File: config.mk
export PLATFORM = ihp-sg13g2
export DESIGN_NAME = mem_port_arbiter_flat
export DESIGN_NICKNAME = d
export VERILOG_FILES = /design/src/rtl/mem_port_arbiter_if.sv /design/src/rtl/mem_port_arbiter.sv /design/src/flat_wrapper.sv
export SDC_FILE = /design/constraint.sdc
export NUM_CORES = 1
export LEC_CHECK = 0
export BUFFER_PORTS_ARGS = -buffer_cell sg13g2_buf_1
export CAP_MARGIN = 20
export CORE_MARGIN = 35
export CORE_UTILIZATION = 55
export CTS_CLUSTER_DIAMETER = 80
export DETAILED_ROUTE_END_ITERATION = 7
export PLACE_DENSITY = 0.88
export SLEW_MARGIN = 20
export SYNTH_ARGS = -nofsm -noshare
export SYNTH_HDL_FRONTEND = slang
export SYNTH_SLANG_ARGS = --single-unit
File: constraint.sdc
create_clock -name clk -period 2.61 [get_ports clk]
set_input_delay 0.1305 -clock clk [delete_from_list [all_inputs] [get_ports clk]]
set_output_delay 0.1305 -clock clk [all_outputs]
set_load 0.05 [all_outputs]
File: src/rtl/mem_port_arbiter_if.sv
// Request/grant/valid bundle between the core's fetch and load/store ports,
// the shared-memory arbiter and the memory macro.
interface mem_port_arbiter_if #(
  parameter int ADDR_W = 32,
  parameter int DATA_W = 32
);
  logic              ins_req;
  logic [ADDR_W-1:0] ins_addr;
  logic              ins_gnt;
  logic              ins_valid;
  logic [DATA_W-1:0] ins_rdata;

  logic              data_req;
  logic              data_we;
  logic [ADDR_W-1:0] data_addr;
  logic [DATA_W-1:0] data_wdata;
  logic              data_gnt;
  logic              data_valid;
  logic [DATA_W-1:0] data_rdata;

  logic              mem_en;
  logic              mem_we;
  logic [ADDR_W-1:0] mem_addr;
  logic [DATA_W-1:0] mem_wdata;
  logic [DATA_W-1:0] mem_rdata;

  logic              busy;

  // Arbiter view
  modport slave (
    input  ins_req, ins_addr, data_req, data_we, data_addr, data_wdata, mem_rdata,
    output ins_gnt, ins_valid, ins_rdata, data_gnt, data_valid, data_rdata,
    output mem_en, mem_we, mem_addr, mem_wdata, busy
  );

  // Requester / memory-side view
  modport master (
    output ins_req, ins_addr, data_req, data_we, data_addr, data_wdata, mem_rdata,
    input  ins_gnt, ins_valid, ins_rdata, data_gnt, data_valid, data_rdata,
    input  mem_en, mem_we, mem_addr, mem_wdata, busy
  );
endinterface

File: src/rtl/mem_port_arbiter.sv
// Fetch/data arbiter for one single-port unified memory, fixed-latency access.
// Define MEM_PORT_ARBITER_RR_EN for round-robin ties; otherwise data beats fetch.
//
// state  | meaning
// S_IDLE | sample requests, latch winner's address/we/wdata
// S_BUSY | memory enabled for WAIT_CYC cycles, rdata captured on the last one
// S_RESP | winner's valid pulse, always back to S_IDLE
module mem_port_arbiter #(
  parameter int ADDR_W   = 32,
  parameter int DATA_W   = 32,
  parameter int WAIT_CYC = 1
) (
  input  logic               clk,
  input  logic               rst,
  mem_port_arbiter_if.slave  bus
);

  typedef enum logic [1:0] {S_IDLE, S_BUSY, S_RESP} state_t;

  localparam logic [3:0] CNT_LOAD = 4'(WAIT_CYC - 1);

  state_t            state_q, state_d;
  logic [3:0]        cnt_q, cnt_d;
  logic              win_data_q, win_data_d;
  logic              pick_data;

  logic              ins_gnt_q, ins_gnt_d;
  logic              ins_valid_q, ins_valid_d;
  logic [DATA_W-1:0] ins_rdata_q, ins_rdata_d;
  logic              data_gnt_q, data_gnt_d;
  logic              data_valid_q, data_valid_d;
  logic [DATA_W-1:0] data_rdata_q, data_rdata_d;
  logic              mem_en_q, mem_en_d;
  logic              mem_we_q, mem_we_d;
  logic [ADDR_W-1:0] mem_addr_q, mem_addr_d;
  logic [DATA_W-1:0] mem_wdata_q, mem_wdata_d;
  logic              busy_q, busy_d;

`ifdef MEM_PORT_ARBITER_RR_EN
  // 1 = data port served last; reset value favours data on the first tie
  logic              last_data_q, last_data_d;
  assign pick_data = bus.data_req & (~bus.ins_req | ~last_data_q);
`else
  assign pick_data = bus.data_req;
`endif

  always_comb begin
    state_d      = state_q;
    cnt_d        = cnt_q;
    win_data_d   = win_data_q;
    ins_gnt_d    = 1'b0;
    ins_valid_d  = 1'b0;
    ins_rdata_d  = ins_rdata_q;
    data_gnt_d   = 1'b0;
    data_valid_d = 1'b0;
    data_rdata_d = data_rdata_q;
    mem_en_d     = mem_en_q;
    mem_we_d     = mem_we_q;
    mem_addr_d   = mem_addr_q;
    mem_wdata_d  = mem_wdata_q;
`ifdef MEM_PORT_ARBITER_RR_EN
    last_data_d  = last_data_q;
`endif

    case (state_q)
      S_IDLE: begin
        if (bus.ins_req || bus.data_req) begin
          state_d     = S_BUSY;
          cnt_d       = CNT_LOAD;
          win_data_d  = pick_data;
          ins_gnt_d   = ~pick_data;
          data_gnt_d  = pick_data;
          mem_en_d    = 1'b1;
          mem_we_d    = pick_data & bus.data_we;
          mem_addr_d  = pick_data ? bus.data_addr : bus.ins_addr;
          mem_wdata_d = pick_data ? bus.data_wdata : '0;
`ifdef MEM_PORT_ARBITER_RR_EN
          last_data_d = pick_data;
`endif
        end
      end
      S_BUSY: begin
        if (cnt_q == 4'd0) begin
          state_d  = S_RESP;
          mem_en_d = 1'b0;
          mem_we_d = 1'b0;
          if (win_data_q) begin
            data_valid_d = 1'b1;
            // writes leave the data read register untouched
            if (!mem_we_q) data_rdata_d = bus.mem_rdata;
          end else begin
            ins_valid_d = 1'b1;
            ins_rdata_d = bus.mem_rdata;
          end
        end else begin
          cnt_d = cnt_q - 4'd1;
        end
      end
      S_RESP: begin
        state_d = S_IDLE;
      end
      default: begin
        state_d = S_IDLE;
      end
    endcase

    busy_d = (state_d != S_IDLE);
  end

  always_ff @(posedge clk) begin
    if (rst) begin
      state_q      <= S_IDLE;
      cnt_q        <= 4'd0;
      win_data_q   <= 1'b0;
      ins_gnt_q    <= 1'b0;
      ins_valid_q  <= 1'b0;
      ins_rdata_q  <= '0;
      data_gnt_q   <= 1'b0;
      data_valid_q <= 1'b0;
      data_rdata_q <= '0;
      mem_en_q     <= 1'b0;
      mem_we_q     <= 1'b0;
      mem_addr_q   <= '0;
      mem_wdata_q  <= '0;
      busy_q       <= 1'b0;
    end else begin
      state_q      <= state_d;
      cnt_q        <= cnt_d;
      win_data_q   <= win_data_d;
      ins_gnt_q    <= ins_gnt_d;
      ins_valid_q  <= ins_valid_d;
      ins_rdata_q  <= ins_rdata_d;
      data_gnt_q   <= data_gnt_d;
      data_valid_q <= data_valid_d;
      data_rdata_q <= data_rdata_d;
      mem_en_q     <= mem_en_d;
      mem_we_q     <= mem_we_d;
      mem_addr_q   <= mem_addr_d;
      mem_wdata_q  <= mem_wdata_d;
      busy_q       <= busy_d;
    end
  end

`ifdef MEM_PORT_ARBITER_RR_EN
  always_ff @(posedge clk) begin
    if (rst) last_data_q <= 1'b0;
    else     last_data_q <= last_data_d;
  end
`endif

  assign bus.ins_gnt    = ins_gnt_q;
  assign bus.ins_valid  = ins_valid_q;
  assign bus.ins_rdata  = ins_rdata_q;
  assign bus.data_gnt   = data_gnt_q;
  assign bus.data_valid = data_valid_q;
  assign bus.data_rdata = data_rdata_q;
  assign bus.mem_en     = mem_en_q;
  assign bus.mem_we     = mem_we_q;
  assign bus.mem_addr   = mem_addr_q;
  assign bus.mem_wdata  = mem_wdata_q;
  assign bus.busy       = busy_q;

endmodule
File: src/flat_wrapper.sv
// flat-port wrapper written by rule: the top's interface ports become plain ports
module mem_port_arbiter_flat 
#(
  parameter int ADDR_W   = 32,
  parameter int DATA_W   = 32,
  parameter int WAIT_CYC = 1
)
  (clk, rst, bus_ins_req, bus_ins_addr, bus_data_req, bus_data_we, bus_data_addr, bus_data_wdata, bus_mem_rdata, bus_ins_gnt, bus_ins_valid, bus_ins_rdata, bus_data_gnt, bus_data_valid, bus_data_rdata, bus_mem_en, bus_mem_we, bus_mem_addr, bus_mem_wdata, bus_busy);
  mem_port_arbiter_if #(.ADDR_W(ADDR_W), .DATA_W(DATA_W)) bus_i ();
  input  logic clk;
  input  logic rst;
  input wire logic [$bits(bus_i.ins_req)-1:0] bus_ins_req;
  input wire logic [$bits(bus_i.ins_addr)-1:0] bus_ins_addr;
  input wire logic [$bits(bus_i.data_req)-1:0] bus_data_req;
  input wire logic [$bits(bus_i.data_we)-1:0] bus_data_we;
  input wire logic [$bits(bus_i.data_addr)-1:0] bus_data_addr;
  input wire logic [$bits(bus_i.data_wdata)-1:0] bus_data_wdata;
  input wire logic [$bits(bus_i.mem_rdata)-1:0] bus_mem_rdata;
  output wire logic [$bits(bus_i.ins_gnt)-1:0] bus_ins_gnt;
  output wire logic [$bits(bus_i.ins_valid)-1:0] bus_ins_valid;
  output wire logic [$bits(bus_i.ins_rdata)-1:0] bus_ins_rdata;
  output wire logic [$bits(bus_i.data_gnt)-1:0] bus_data_gnt;
  output wire logic [$bits(bus_i.data_valid)-1:0] bus_data_valid;
  output wire logic [$bits(bus_i.data_rdata)-1:0] bus_data_rdata;
  output wire logic [$bits(bus_i.mem_en)-1:0] bus_mem_en;
  output wire logic [$bits(bus_i.mem_we)-1:0] bus_mem_we;
  output wire logic [$bits(bus_i.mem_addr)-1:0] bus_mem_addr;
  output wire logic [$bits(bus_i.mem_wdata)-1:0] bus_mem_wdata;
  output wire logic [$bits(bus_i.busy)-1:0] bus_busy;
  assign bus_i.ins_req = bus_ins_req;
  assign bus_i.ins_addr = bus_ins_addr;
  assign bus_i.data_req = bus_data_req;
  assign bus_i.data_we = bus_data_we;
  assign bus_i.data_addr = bus_data_addr;
  assign bus_i.data_wdata = bus_data_wdata;
  assign bus_i.mem_rdata = bus_mem_rdata;
  assign bus_ins_gnt = bus_i.ins_gnt;
  assign bus_ins_valid = bus_i.ins_valid;
  assign bus_ins_rdata = bus_i.ins_rdata;
  assign bus_data_gnt = bus_i.data_gnt;
  assign bus_data_valid = bus_i.data_valid;
  assign bus_data_rdata = bus_i.data_rdata;
  assign bus_mem_en = bus_i.mem_en;
  assign bus_mem_we = bus_i.mem_we;
  assign bus_mem_addr = bus_i.mem_addr;
  assign bus_mem_wdata = bus_i.mem_wdata;
  assign bus_busy = bus_i.busy;
  mem_port_arbiter #(.ADDR_W(ADDR_W), .DATA_W(DATA_W), .WAIT_CYC(WAIT_CYC)) u_core (.clk(clk), .rst(rst), .bus(bus_i));
endmodule
Word-level counts from Yosys, hierarchy flattened
Index checks and enable logic that the tools add are counted.
{"block": "totals", "regBits": 142, "inputBits": 133, "out_inout_bits": 135, "word_cells": 54}
{"block": "classes", "n_addsub": 1, "eq_ne": 4, "mux": 15, "n_bitwise": 8, "reduce_logical": 12}
{"op": "two-way mux 32 bit", "n": 2}
{"op": "AND reduction 3 bit", "n": 3}
{"op": "two-way mux 4 bit", "n": 2}
{"op": "one-hot mux 4 bit (2 select lines)", "n": 1}
{"op": "NOT 1 bit", "n": 7}
{"op": "OR reduction 3 bit", "n": 2}
{"op": "two-way mux 1 bit", "n": 5}
{"op": "logical NOT 4 bit", "n": 1}
{"op": "two-way mux 2 bit", "n": 2}
{"op": "!= test 2 x 1 -> 1 bit, second input constant", "n": 2}
{"op": "one-hot mux 1 bit (2 select lines)", "n": 2}
{"op": "one-hot mux 2 bit (2 select lines)", "n": 1}
{"op": "AND reduction 4 bit", "n": 1}
{"op": "nonzero test 2 bit", "n": 2}
{"op": "subtractor 4 x 1 -> 4 bit, second input constant", "n": 1}
{"op": "equality test 2 x 1 -> 1 bit, second input constant", "n": 1}
{"op": "logical NOT 2 bit", "n": 1}
{"op": "!= test 2 bit, second input constant", "n": 1}
{"op": "AND reduction 2 bit", "n": 1}
{"op": "bitwise AND 1 bit", "n": 1}
{"op": "logical OR 1 bit", "n": 1}

Depth between registers and ports, before layout
Gate-level depths: netlist of the first run.
{"block": "logic_depth", "depth_word": 4, "depth_mapped": 8, "depth_no_buf": 4}

Worst setup path before layout of the first run
OpenSTA, ideal clock, no wires.
{"block": "synth_path", "kind": "register to register", "startpoint": "register u_core.cnt_q[0]", "endpoint": "register u_core.ins_rdata_q[10], in the netlist u_core.bus.ins_rdata[10]", "setup_time_ns": 0.128, "arrival_time_ns": 0.898, "t_required_ns": 2.482, "slack_ns": 1.583, "stages_incl_launch_ff": 6, "n_path_buf": 1, "synth_period_minus_slack_ns": 1.027, "cell_sequence": "dfrbpq_1 or4_1 nor3_2 buf_8 nand2_2 a21oi_2"}
{"block": "synth_between", "elab_chain_cells": 2}
{"element": "start, declared", "line_no": "mem_port_arbiter.sv:23", "text": "logic [3:0] cnt_q, cnt_d;"}
{"element": "start signal, assigned", "line_no": "mem_port_arbiter.sv:128", "text": "cnt_q <= cnt_d;"}
{"element": "logical NOT 4 bit", "line_no": "mem_port_arbiter.sv:83", "text": "if (cnt_q == 4'd0) begin"}
{"element": "AND reduction 3 bit (no line)"}
{"element": "end signal, assigned", "line_no": "mem_port_arbiter.sv:132", "text": "ins_rdata_q <= ins_rdata_d;"}
{"element": "end, declared", "line_no": "mem_port_arbiter.sv:29", "text": "logic [DATA_W-1:0] ins_rdata_q, ins_rdata_d;"}
Every way passes these cells.
A chain may end at the register's enable or synchronous reset.

Worst setup path after layout of the first run
{"block": "layout_path", "startpoint": "register u_core.state_q[0]", "endpoint": "register u_core.mem_addr_q[15], in the netlist u_core.bus.mem_addr[15]"}
{"block": "layout_between", "elab_chain_cells": 2}
{"element": "start, declared", "line_no": "mem_port_arbiter.sv:22", "text": "state_t state_q, state_d;"}
{"element": "start signal, assigned", "line_no": "mem_port_arbiter.sv:127", "text": "state_q <= state_d;"}
{"element": "logical NOT 2 bit", "line_no": "mem_port_arbiter.sv:65", "text": "case (state_q)"}
{"element": "AND reduction 2 bit (no line)"}
{"element": "end signal, assigned", "line_no": "mem_port_arbiter.sv:138", "text": "mem_addr_q <= mem_addr_d;"}
{"element": "end, declared", "line_no": "mem_port_arbiter.sv:35", "text": "logic [ADDR_W-1:0] mem_addr_q, mem_addr_d;"}
Every way passes these cells.

==> summary.md, run 1 <==
| Metric | Value |
|---|---|
| Outcome | complete, but fails checks |
| Failing checks | fanout limit |
| Achievable clock frequency | 0.623 GHz |
| Non-Filler Instances | 1184 |
| Post CTS Setup Buffer Count | 0 |
| Top cells by area, synth | dfrbpq_1, nand2_1, mux2_1 |
| Worst skew pair latency | 0.38 ns |
| Xor and xnor area share after synthesis | 0 |
| Mux cell area share after synthesis | 0.0482 |
| Ratio of cells with drive above 1 in the final layout | 0.0988 |
| Die extent in x | 218 um |
| Top-count cell post-synth | dfrbpq_1 |
| Via density | 5.43 |
| CTS tree | done |
| Via Count | 6428 |
| Row Count | 38 |
| Register area share after synthesis | 0.577 |
| DP Cell Count | 1056 |
| Multi-input logic area | 4330 sq um |
| Synth warnings | 1 |
| Clk root buf | buf_8 |
| Largest net degree at the start of global routing | 17 |
| Initial antenna violation count | 0 |
| Overflow after GRT | 0 |
| Dpl hpwl | 26600 um |
| Most frequent cells after synthesis | dfrbpq_1, nand2_1, nor2_1 |
| Critical Path AT | 1.84 ns |
| Hold-fix buffers, CTS | 65 |
| N_diodes | 0 |
| Die Area | 47500 sq um |
| Pins Over Slew Limit | 0 |
| Starting Density | 0.567 |
| Mean post-synth cell area | 18.8 sq um |
| Reg area | 6960 sq um |
| Final Hold Viols | 0 |
| Vias in the first global route | 6563 |
| IO Port Bufs | 267 |
| Sinks on Clock Net | 142 |
| Post-route minimum period | 1.61 ns |
| Cells after Synth | 641 |
| Initial drt markers | 447 |
| Final ANT Viol Nets | 0 |
| TritonRoute pass-1 iters | 5 |
| First-pass GRT wire length | 54000 um |
| Final setup fails | 0 |
| Max-fanout violation count | 1 |
| Placed cell area | 14700 sq um |
| Maximum vdd drop | 0.00627 V |
| Crit end category | register |
| Global Route Usage Sum | 0.103 |
| CTS max path bufs | 3 |
| Worst Skew | 0.0142 ns |
| Total CTS buffers | 49 |
| CP startpoint kind | register |
| Synth unique cells | 33 |
| #FFs+latches synth | 142 |
| Worst path required time | 2.85 ns |
| Pwr per Cell Area | 379 nW/um^2 |
| CTS-repair resized insts | 0 |
| Worst Tran Pin Value | 0.475 ns |
| Compound-Gate Fraction of Synth Area | 0.0990 |
| Pre-CTS setup slack | 0.996 ns |
| Wire length on Metal2 | 20700 um |
| Synth top area share | 0.577 |
| Core area | 21200 sq um |
| Post-synth top flop | dfrbpq_1 |
| H-tree Lvls | 5 |
| I/O pin cnt | 268 |
| DRC Markers | 0 |
| Hold crit path type | primary input to register |
| Slew margin rel. | 0.811 |
| Max Cap Viol | 0 |
| Layout Nets | 1305 |
| Die Y-Extent | 218 um |
| Worst Path Class, Setup | register to register |
| Final WS setup | 1.00 ns |
| Largest family of logic cells by synthesized area | simple AND/OR/NAND/NOR gates |
| Clock-pin slew on the worst setup and hold paths | 0.03 ns |
| Filler Cell Count | 749 |
| Metal3 WL | 14900 um |
| Leak | 390 nW |
| Routability-driven placement congestion ratio | 0.587 |
| Area Growth Syn to Fin | 44.0% |
| Period utilisation layout | 0.615 |
| Simple-Gate Fraction of Synth Area | 0.212 |
| RSZ-0062 raised after global routing | no |
| Final Util | 0.817 |
| Area leader, netlist | dfrbpq_1 |
| Total Wirelength | 37500 um |
| Post-Syn Area | 12000 sq um |
| Design Area, Final | 17300 sq um |
| CP max FO | 8 |
| Routed WL per cell | 31.7 um |
| N_taps | 0 |
| Total Neg Setup Slack | 0 ns |
| Metal4 WL | 1860 um |
[report_power, final]
group          internal, mW  switching (mW)
Sequential             3.12          0.0481
Clock                  1.83           0.812
Combinational         0.238           0.524
Total                  5.19            1.38
[cells by family after synthesis]
group	count (synthesis)
and+or+nand+nor	305
other	1
DFF	142
AOI/OAI and AO/OA	105
muxes	32
buffers and inverters	56
[flip-flops by register name, summed over array words and instances (netlist names)]
| name | flops |
|---|---|
| u_core.bus.ins_gnt | 1 |
| u_core.bus.busy | 1 |
| u_core.bus.ins_rdata | 32 |
| u_core.bus.mem_we | 1 |
| u_core.bus.data_rdata | 32 |
| u_core.bus.data_gnt | 1 |
| u_core.win_data_q | 1 |
| u_core.bus.mem_addr | 32 |
| u_core.state_q | 2 |
| u_core.cnt_q | 4 |
| u_core.bus.ins_valid | 1 |
| u_core.bus.mem_en | 1 |
| u_core.bus.data_valid | 1 |
| u_core.bus.mem_wdata | 32 |
[final cells by class]
cell class / count / area share
clock buffers: 49 / 0.0867
clock inverters: 14 / 0.00439
inverters: 2 / 0.000628
multi-input cells: 442 / 0.249
flip-flops and latches: 142 / 0.401
tie cells: 142 / 0.0594
repair buffers: 393 / 0.199
[layer usage]
layer   share of wire  track usage
Metal4          0.049      0.00691
Metal3           0.40        0.145
Metal2           0.55        0.274
Metal5       0.000080            0
[per-stage QoR]
step | power [mW] | hold slack, ns
after floorplan | 3.69 | 0.224
after global placement | 3.85 | 0.282
after detailed placement | 3.87 | 0.284
after CTS | 6.55 | 0.00928
after global routing | 6.76 | 0.0394
final | 6.57 | 0.0371
[worst max-delay path: stages, from the launching register on]
cell      delay [ns]
dfrbpq_1        0.23
nor2_2          0.13
buf_1           0.20
nand2_1         0.25
buf_1           0.19
buf_1           0.16
buf_1           0.18
nor2_1          0.10
nor3_1          0.05
[cells in the final DEF, fill, tap and decap left out, types with 2 or more instances in the layout]
cell type      count
nor3_1            36
nand3b_1           2
mux2_1            32
buf_8             33
nand2b_1           2
buf_1            327
nor2_1            68
nand2_2           30
and2_1            21
nor4_2             2
a21oi_2           31
buf_16            16
nand3_1           17
nand2_1          117
o21ai_1            2
or2_1              2
tiehi            142
dlygate4sd3_1     65
a21oi_1           52
a21o_1            19
inv_1             16
dfrbpq_1         142
[worst paths after layout]
path                                                            start                                    end  slack [ns]  cells past startpoint
worst max register to register           u_core.state_q[0]$_SDFF_PP0_   u_core.bus.mem_addr[15]$_SDFFE_PP0P_        1.00                      8
worst max-delay path                     u_core.state_q[0]$_SDFF_PP0_   u_core.bus.mem_addr[15]$_SDFFE_PP0P_        1.00                      8
worst min-delay path                                              rst   u_core.bus.mem_addr[27]$_SDFFE_PP0P_        0.04                      2
worst min register to register  u_core.bus.mem_wdata[31]$_SDFFE_PP0P_  u_core.bus.mem_wdata[31]$_SDFFE_PP0P_        0.30                      2
(Power assumes the default switching activity.)
==> inputs of run 2 (changes only) <==
- ABC_AREA: default -> 1
- CORE_UTILIZATION: 55 -> 51
- PLACE_DENSITY: 0.88 -> 0.82
- clock period: 2.61 -> 1.63 ns (I/O delays scaled with it)
==> run 2 against run 1 <==
Compared with the run above: the run still ends with fanout limit unresolved; register-to-register slack lost 0.91 ns; non-clock buffer count grew 92; synthesized cell count grew 17%; count of clock-buffer cells in the layout is the same; highest routed layer unchanged; final area grew 9.0%; flip-flop and latch count is the same; critical path type unchanged; setup slack lost 0.91 ns.
==> summary.md, run 2 <==
| Metric | Value |
|---|---|
| Slowest-stage cell, CP | dlygate4sd3_1 |
| H-tree Lvls | 5 (unchanged) |
| Max Cap Viol | 0 (unchanged) |
| Worst path required time | 1.88 ns (-0.97 ns) |
| Clock-pin slew on the worst setup and hold paths | 0.03 ns (about the same) |
| Post-Syn Area | 12300 sq um (+1.9%) |
| Synth top area share | 0.567 (-0.0105) |
| Post-route minimum period | 1.54 ns (-0.0710 ns) |
| Final Hold Viols | 0 (unchanged) |
| Most frequent cells after synthesis | dfrbpq_1, nor2_1, nand2_1 |
| CP most frequent cell | nor2_1 |
| Global Route Usage Sum | 0.112 (+0.00926) |
| Synth unique cells | 21 (-36%) |
| Top cells by area, synth | dfrbpq_1, nor2_1, nand3_1 |
| CTS tree | done |
| Ratio of cells with drive above 1 in the final layout | 0.0813 (-0.0175) |
| Min-delay src | bus_mem_rdata[26] |
| Via density | 5.67 (+4.4%) |
| Area leader, netlist | dfrbpq_1 |
| CTS max path bufs | 3 (unchanged) |
| Worst skew pair latency | 0.37 ns (about the same) |
| Crit end category | register |
| Initial antenna violation count | 0 (unchanged) |
| Flop2flop setup slack | 0.09 ns (-0.91 ns) |
| Commonest non-fill, non-tap cells in the layout | buf_1, dfrbpq_1, tiehi |
| Slew margin rel. | 0.873 (+0.0626) |
| IO Port Bufs | 267 (unchanged) |
| Initial drt markers | 731 (+64%) |
| Die extent in x | 225 um (+3.3%) |
| Pre-CTS setup slack | 0.256 ns (-0.740 ns) |
| Placed cell area | 15200 sq um (+3.4%) |
| Total Neg Setup Slack | 0 ns (unchanged) |
| Dpl hpwl | 27400 um (+3.0%) |
| Failing checks | fanout limit |
| Via Count | 7808 (+21%) |
| Vias in the first global route | 7634 (+16%) |
| Register area share after synthesis | 0.567 (-0.0105) |
| Starting Density | 0.523 (-0.0438) |
| Leak | 464 nW (+19%) |
| R2R Path End | u_core.bus.mem_wdata[31]$_SDFFE_PP0P_ |
| Routed WL per cell | 32.0 um (+1.0%) |
| Filler Cell Count | 808 (+7.9%) |
| Area Growth Syn to Fin | 54.1% |
| Total Wirelength | 44100 um (+17%) |
| Total CTS buffers | 49 (unchanged) |
| Mean post-synth cell area | 16.4 sq um (-13%) |
| Final WS setup | 0.0949 ns (-0.909 ns) |
| Pwr per Cell Area | 755 nW/um^2 (+99%) |
| Final ANT Viol Nets | 0 (unchanged) |
| Commonest non-fill, non-tap cell in the layout | buf_1 |
| Overflow after GRT | 0 (unchanged) |
| Layout Nets | 1498 (+15%) |
| Maximum vdd drop | 0.0139 V (+120%) |
| Synth warnings | 1 (unchanged) |
| Hold path endpoint | u_core.bus.data_rdata[26]$_SDFFE_PP0P_ |
| Hold crit path type | primary input to register |
| Core area | 23400 sq um (+10%) |
| Pins Over Slew Limit | 0 (unchanged) |
| Sinks on Clock Net | 142 (unchanged) |
| N_taps | 0 (unchanged) |
| CP max FO | 8 (unchanged) |
| Worst Path Class, Setup | register to register |
| Top-count cell post-synth | dfrbpq_1 |
| Depth of the worst hold-timing path | 5 (+3) |
| Post-synth top flop | dfrbpq_1 |
| Largest net degree at the start of global routing | 17 (unchanged) |
| First-pass GRT wire length | 63000 um (+17%) |
| Design Area, Final | 18900 sq um (+9.0%) |
| DRC Markers | 0 (unchanged) |
| Max-fanout violation count | 1 (unchanged) |
| Non-Filler Instances | 1377 (+16%) |
| Routability-driven placement congestion ratio | 0.621 (+5.7%) |
| Row Count | 40 (+5.3%) |
| Period utilisation layout | 0.942 (+0.326) |
| Clk root buf | buf_8 |
| Critical Path AT | 1.78 ns (-0.06 ns) |
| Cells after Synth | 748 (+17%) |
| Worst Tran Pin Value | 0.318 ns (-0.157 ns) |
| DP Cell Count | 1184 (+12%) |
| TritonRoute pass-1 iters | 5 (unchanged) |
| Die Area | 50700 sq um (+6.6%) |
| RSZ-0062 raised after global routing | no |
| I/O pin cnt | 268 (unchanged) |
| R2R depth | 8 (unchanged) |
| #FFs+latches synth | 142 (unchanged) |
| Crit path largest cell delay | 0.40 ns (+0.15 ns) |
| Achievable clock frequency | 0.651 GHz (+4.6%) |
| Worst Skew | 0.00943 ns (-0.00479 ns) |
| Min Hold Slack | 0.0145 ns (-0.0226 ns) |
| RR Startpoint | u_core.state_q[1]$_SDFF_PP0_ |
| Outcome | complete, but fails checks |
| Die Y-Extent | 225 um (+3.3%) |
| N_diodes | 0 (unchanged) |
| CP cell instances | nor2_1, nand2_1, buf_1, nor2b_2, buf_2, a22oi_1, nor2_1, dlygate4sd3_1 |
| CP startpoint kind | register |
| Final setup fails | 0 (unchanged) |
-- run 2: worst max-delay path by stage --
| stage | from | endpoint | slack, ns |
|---|---|---|---|
| 2_1_floorplan | u_core.cnt_q[0]$_SDFFE_PP0P_ | u_core.bus.ins_rdata[10]$_SDFFE_PP0P_ | 0.66 |
| 3_3_place_gp | u_core.cnt_q[0]$_SDFFE_PP0P_ | u_core.bus.ins_rdata[3]$_SDFFE_PP0P_ | 0.27 |
| 3_5_place_dp | u_core.cnt_q[0]$_SDFFE_PP0P_ | u_core.bus.ins_rdata[6]$_SDFFE_PP0P_ | 0.26 |
| 4_1_cts | u_core.state_q[1]$_SDFF_PP0_ | u_core.bus.mem_wdata[13]$_SDFFE_PP0P_ | 0.23 |
| 5_1_grt | u_core.state_q[1]$_SDFF_PP0_ | u_core.bus.mem_wdata[31]$_SDFFE_PP0P_ | 0.04 |
| 6_report | u_core.state_q[1]$_SDFF_PP0_ | u_core.bus.mem_wdata[31]$_SDFFE_PP0P_ | 0.09 |
-- run 2: timing repair --
item | CTS | global route
hold buffers | 129 | 1
setup buffers | 0 | 0
endpoints found under the hold margin | 114 | 1
resized for setup | 0 | 1
endpoints found under the setup margin | 0 | 2
-- run 2: area by class of cell --
type                    count  area, sq um  area share
repair buffers            485         4770       0.252
flip-flops and latches    142         6960       0.368
clock inverters            14         76.2     0.00403
clock buffers              49         1500      0.0795
inverters                  44          250      0.0132
multi-input cells         501         4330       0.229
tie cells                 142         1030      0.0545
-- run 2: worst max-delay path: cells and delay by family, from the launching register on --
| family | cells | cell delay, ns |
|---|---|---|
| buffers and inverters | 3 | 0.74 |
| and+or+nand+nor | 4 | 0.40 |
| AOI/OAI and AO/OA | 1 | 0.07 |
| DFF | 1 | 0.19 |
-- run 2: cells by family after synthesis --
kind of cell,share of synthesized area
compound gates,0.105
buf+inv,0.0800
flops,0.567
other cells,0.000592
simple gates,0.248
-- run 2: where the power goes --
part,internal [mW],switching (mW)
sequential,5.75,0.324
combinational,1.13,2.82
clock,2.93,1.32
-- run 2: metrics by stage --
step | total power, mW | utilization
detailed placement | 9.59 | 0.649
finish | 14.3 | 0.807
global placement | 9.51 | 0.649
CTS | 14.0 | 0.806
global route | 14.8 | 0.807
floorplan | 8.75 | -
-- run 2: metal layers --
| layer | wire, um | global-route usage | up-vias |
|---|---|---|---|
| Metal5 | 13 | 0 | - |
| Metal4 | 3300 | 0.0102 | 4 |
| Metal3 | 19200 | 0.172 | 496 |
| Metal2 | 21500 | 0.278 | 3645 |
| Metal1 | - | - | 3663 |
==> inputs of run 3 (changes only) <==
- ABC_AREA: 1 -> 0
- PLACE_DENSITY: 0.82 -> 0.83
==> run 3 against run 2 <==
Compared with the run above: the flow still finishes with violations (fanout limit); die area shrank 1.3%; final area shrank 5.2%; combinational power shrank 67%; critical path depth shrank 2; clock skew is essentially flat; global-route usage shrank 1.1 points; critical path type unchanged; critical endpoint is now u_core.bus.data_rdata[27]$_SDFFE_PP0P_; highest routed layer is now Metal4.
==> summary.md, run 3 (synthesis gave the netlist of run 1 again) <==
| Metric | Value |
|---|---|
| Outcome | complete, but fails checks |
| Failing checks | fanout limit |
| CP max FO | 8 (unchanged) |
| Total Neg Setup Slack | 0 ns (unchanged) |
| Period utilisation layout | 0.857 (-0.0849) |
| Total CTS buffers | 49 (unchanged) |
| Slew margin rel. | 0.843 (-0.0299) |
| CTS tree | done |
| Critical path launch point | u_core.cnt_q[0]$_SDFFE_PP0P_ |
| Final Hold Viols | 0 (unchanged) |
| Switching part of the total power | 0.212 (-0.101) |
| Die Area | 50000 sq um (-1.3%) |
| Pins Over Slew Limit | 0 (unchanged) |
| Critical Path AT | 1.64 ns (-0.14 ns) |
| Via density | 5.43 (-4.2%) |
| Clock-pin slew on the worst setup and hold paths | 0.03 ns (about the same) |
| Reg area | 6960 sq um (unchanged) |
| Die Y-Extent | 224 um (-0.64%) |
| Starting Density | 0.532 (+0.00852) |
| Crit end category | register |
| Die extent in x | 224 um (-0.64%) |
| Clk pwr share | 0.400 (+0.102) |
| Switching power | 2.25 mW (-50%) |
| IO Port Bufs | 267 (unchanged) |
| First-pass GRT wire length | 56300 um (-11%) |
| Largest net degree at the start of global routing | 17 (unchanged) |
| CP startpoint kind | register |
| R2R Path End | u_core.bus.data_rdata[27]$_SDFFE_PP0P_ |
| Worst Skew | 0.00910 ns (-0.000330 ns) |
| RSZ-0062 raised after global routing | no |
| Worst setup path end | u_core.bus.data_rdata[27]$_SDFFE_PP0P_ |
| CTS max path bufs | 3 (unchanged) |
| Core area | 22600 sq um (-3.4%) |
| Hold crit path type | primary input to register |
| Worst Path Class, Setup | register to register |
| Clk root buf | buf_8 |
| Via Count | 6628 (-15%) |
| Max-fanout violation count | 1 (unchanged) |
| Final WS setup | 0.233 ns (+0.138 ns) |
| I/O pin cnt | 268 (unchanged) |
| Commonest non-fill, non-tap cell in the layout | buf_1 |
| Dpl hpwl | 27000 um (-1.4%) |
| Flop2flop setup slack | 0.23 ns (+0.14 ns) |
| Worst path required time | 1.87 ns (about the same) |
| Leak | 448 nW (-3.4%) |
| Routability-driven placement congestion ratio | 0.594 (-4.3%) |
| Share of total power in combinational logic | 0.123 (-0.154) |
| Final ANT Viol Nets | 0 (unchanged) |
| Vias in the first global route | 6764 (-11%) |
| R2R depth | 6 (-2) |
| Pwr per Cell Area | 593 nW/um^2 (-22%) |
| Routed WL per cell | 32.0 um (about the same) |
| N_diodes | 0 (unchanged) |
| Sinks on Clock Net | 142 (unchanged) |
| Worst skew pair latency | 0.37 ns (about the same) |
| Pre-CTS setup slack | 0.256 ns (-0.000184 ns) |
| Filler Cell Count | 851 (+5.3%) |
| Final setup fails | 0 (unchanged) |
| Layout Nets | 1341 (-10%) |
| N_taps | 0 (unchanged) |
| Maximum vdd drop | 0.00575 V (-59%) |
| Reg power frac | 0.477 (+0.051) |
| Row Count | 39 (-2.5%) |
| RR Startpoint | u_core.cnt_q[0]$_SDFFE_PP0P_ |
| Commonest non-fill, non-tap cells in the layout | buf_1, dfrbpq_1, tiehi |
| Pint | 8.38 mW (-15%) |
| Achievable clock frequency | 0.716 GHz (+9.9%) |
| Max Cap Viol | 0 (unchanged) |
| Initial antenna violation count | 0 (unchanged) |
| Area Growth Syn to Fin | 48.9% |
| TritonRoute pass-1 iters | 5 (unchanged) |
| Multi-input logic area | 4330 sq um (unchanged) |
| Worst Tran Pin Value | 0.393 ns (+0.0749 ns) |
| Global Route Usage Sum | 0.101 (-0.0112) |
| H-tree Lvls | 5 (unchanged) |
| Post-route minimum period | 1.40 ns (-0.138 ns) |
| Initial drt markers | 556 (-24%) |
| Total Wirelength | 39000 um (-11%) |
| DRC Markers | 0 (unchanged) |
| Ratio of cells with drive above 1 in the final layout | 0.101 (+0.0195) |
| Overflow after GRT | 0 (unchanged) |
-- run 3: cell types whose count changed in the layout (fill, tap and decap cells not counted), sizes merged, moves of 20 or more --
cell / before / now
a22oi: 32 / 1
o21ai: 34 / 2
mux2: 0 / 32
nand3: 72 / 17
nor2b: 38 / 1
dlygate4sd3: 130 / 92
inv: 58 / 16
nor3: 4 / 37
nor2: 169 / 69
and2: 1 / 21
nand2: 82 / 147
-- run 3: layer usage --
layer	wire (um)	part of all wire	track usage	vias to the layer above
Metal1	-	-	-	3243
Metal2	22400	0.57	0.278	3182
Metal3	15400	0.39	0.140	203
Metal4	1250	0.032	0.00152	0
Metal5	0	0	0	-
-- run 3: power by group through the flow --
stage          registers (mW)  clock network (mW)  logic [mW]
2_1_floorplan            5.44                   0       0.468
3_3_place_gp             5.10                   0        1.11
3_5_place_dp             5.11                   0        1.12
4_1_cts                  5.07                4.23        1.27
5_1_grt                  5.09                4.44        1.39
6_report                 5.08                4.25        1.30
-- run 3: cell type report --
cell class | count | area share
multi-input cells | 442 | 0.241
inverters | 2 | 0.000607
tie cells | 142 | 0.0575
clock buffers | 49 | 0.0839
repair buffers | 429 | 0.225
clock inverters | 14 | 0.00425
flip-flops and latches | 142 | 0.388
-- run 3: critical path: stages (launching register included) --
cell	delay (ns)
dfrbpq_1	0.22
nor4_2	0.22
and4_1	0.33
buf_1	0.14
buf_1	0.17
nand2_1	0.12
a21oi_1	0.07
-- run 3: timing repair --
| action | in CTS | in global routing |
|---|---|---|
| setup buffers | 0 | 0 |
| gates resized for setup | 0 | 0 |
| endpoints found under the hold margin | 112 | 0 |
| hold buffers | 92 | 0 |
-- run 3: how the worst min path moves through the flow --
stage                       from                                   end  slack (ns)  depth (start not counted)
2_1_floorplan        bus_data_we        u_core.bus.mem_we$_SDFFE_PP0P_        0.18                          2
5_1_grt        bus_data_addr[24]  u_core.bus.mem_addr[24]$_SDFFE_PP0P_       0.008                          4
4_1_cts        bus_data_addr[24]  u_core.bus.mem_addr[24]$_SDFFE_PP0P_       0.001                          4
6_report         bus_ins_addr[9]   u_core.bus.mem_addr[9]$_SDFFE_PP0P_        0.02                          4
3_3_place_gp         bus_data_we        u_core.bus.mem_we$_SDFFE_PP0P_        0.24                          3
3_5_place_dp         bus_data_we        u_core.bus.mem_we$_SDFFE_PP0P_        0.25                          3
-- run 3: stage by stage --
| step | cell area, sq um | instances | hold WS (ns) | power, mW | util |
|---|---|---|---|---|---|
| 2_1_floorplan | 13100 | 782 | 0.175 | 5.90 | - |
| 3_3_place_gp | 14900 | 1065 | 0.238 | 6.20 | 0.656 |
| 3_5_place_dp | 14900 | 1065 | 0.248 | 6.23 | 0.656 |
| 4_1_cts | 17900 | 1220 | 0.00102 | 10.6 | 0.792 |
| 5_1_grt | 17900 | 1220 | 0.00804 | 10.9 | 0.792 |
| 6_report | 17900 | 1220 | 0.0226 | 10.6 | 0.792 |
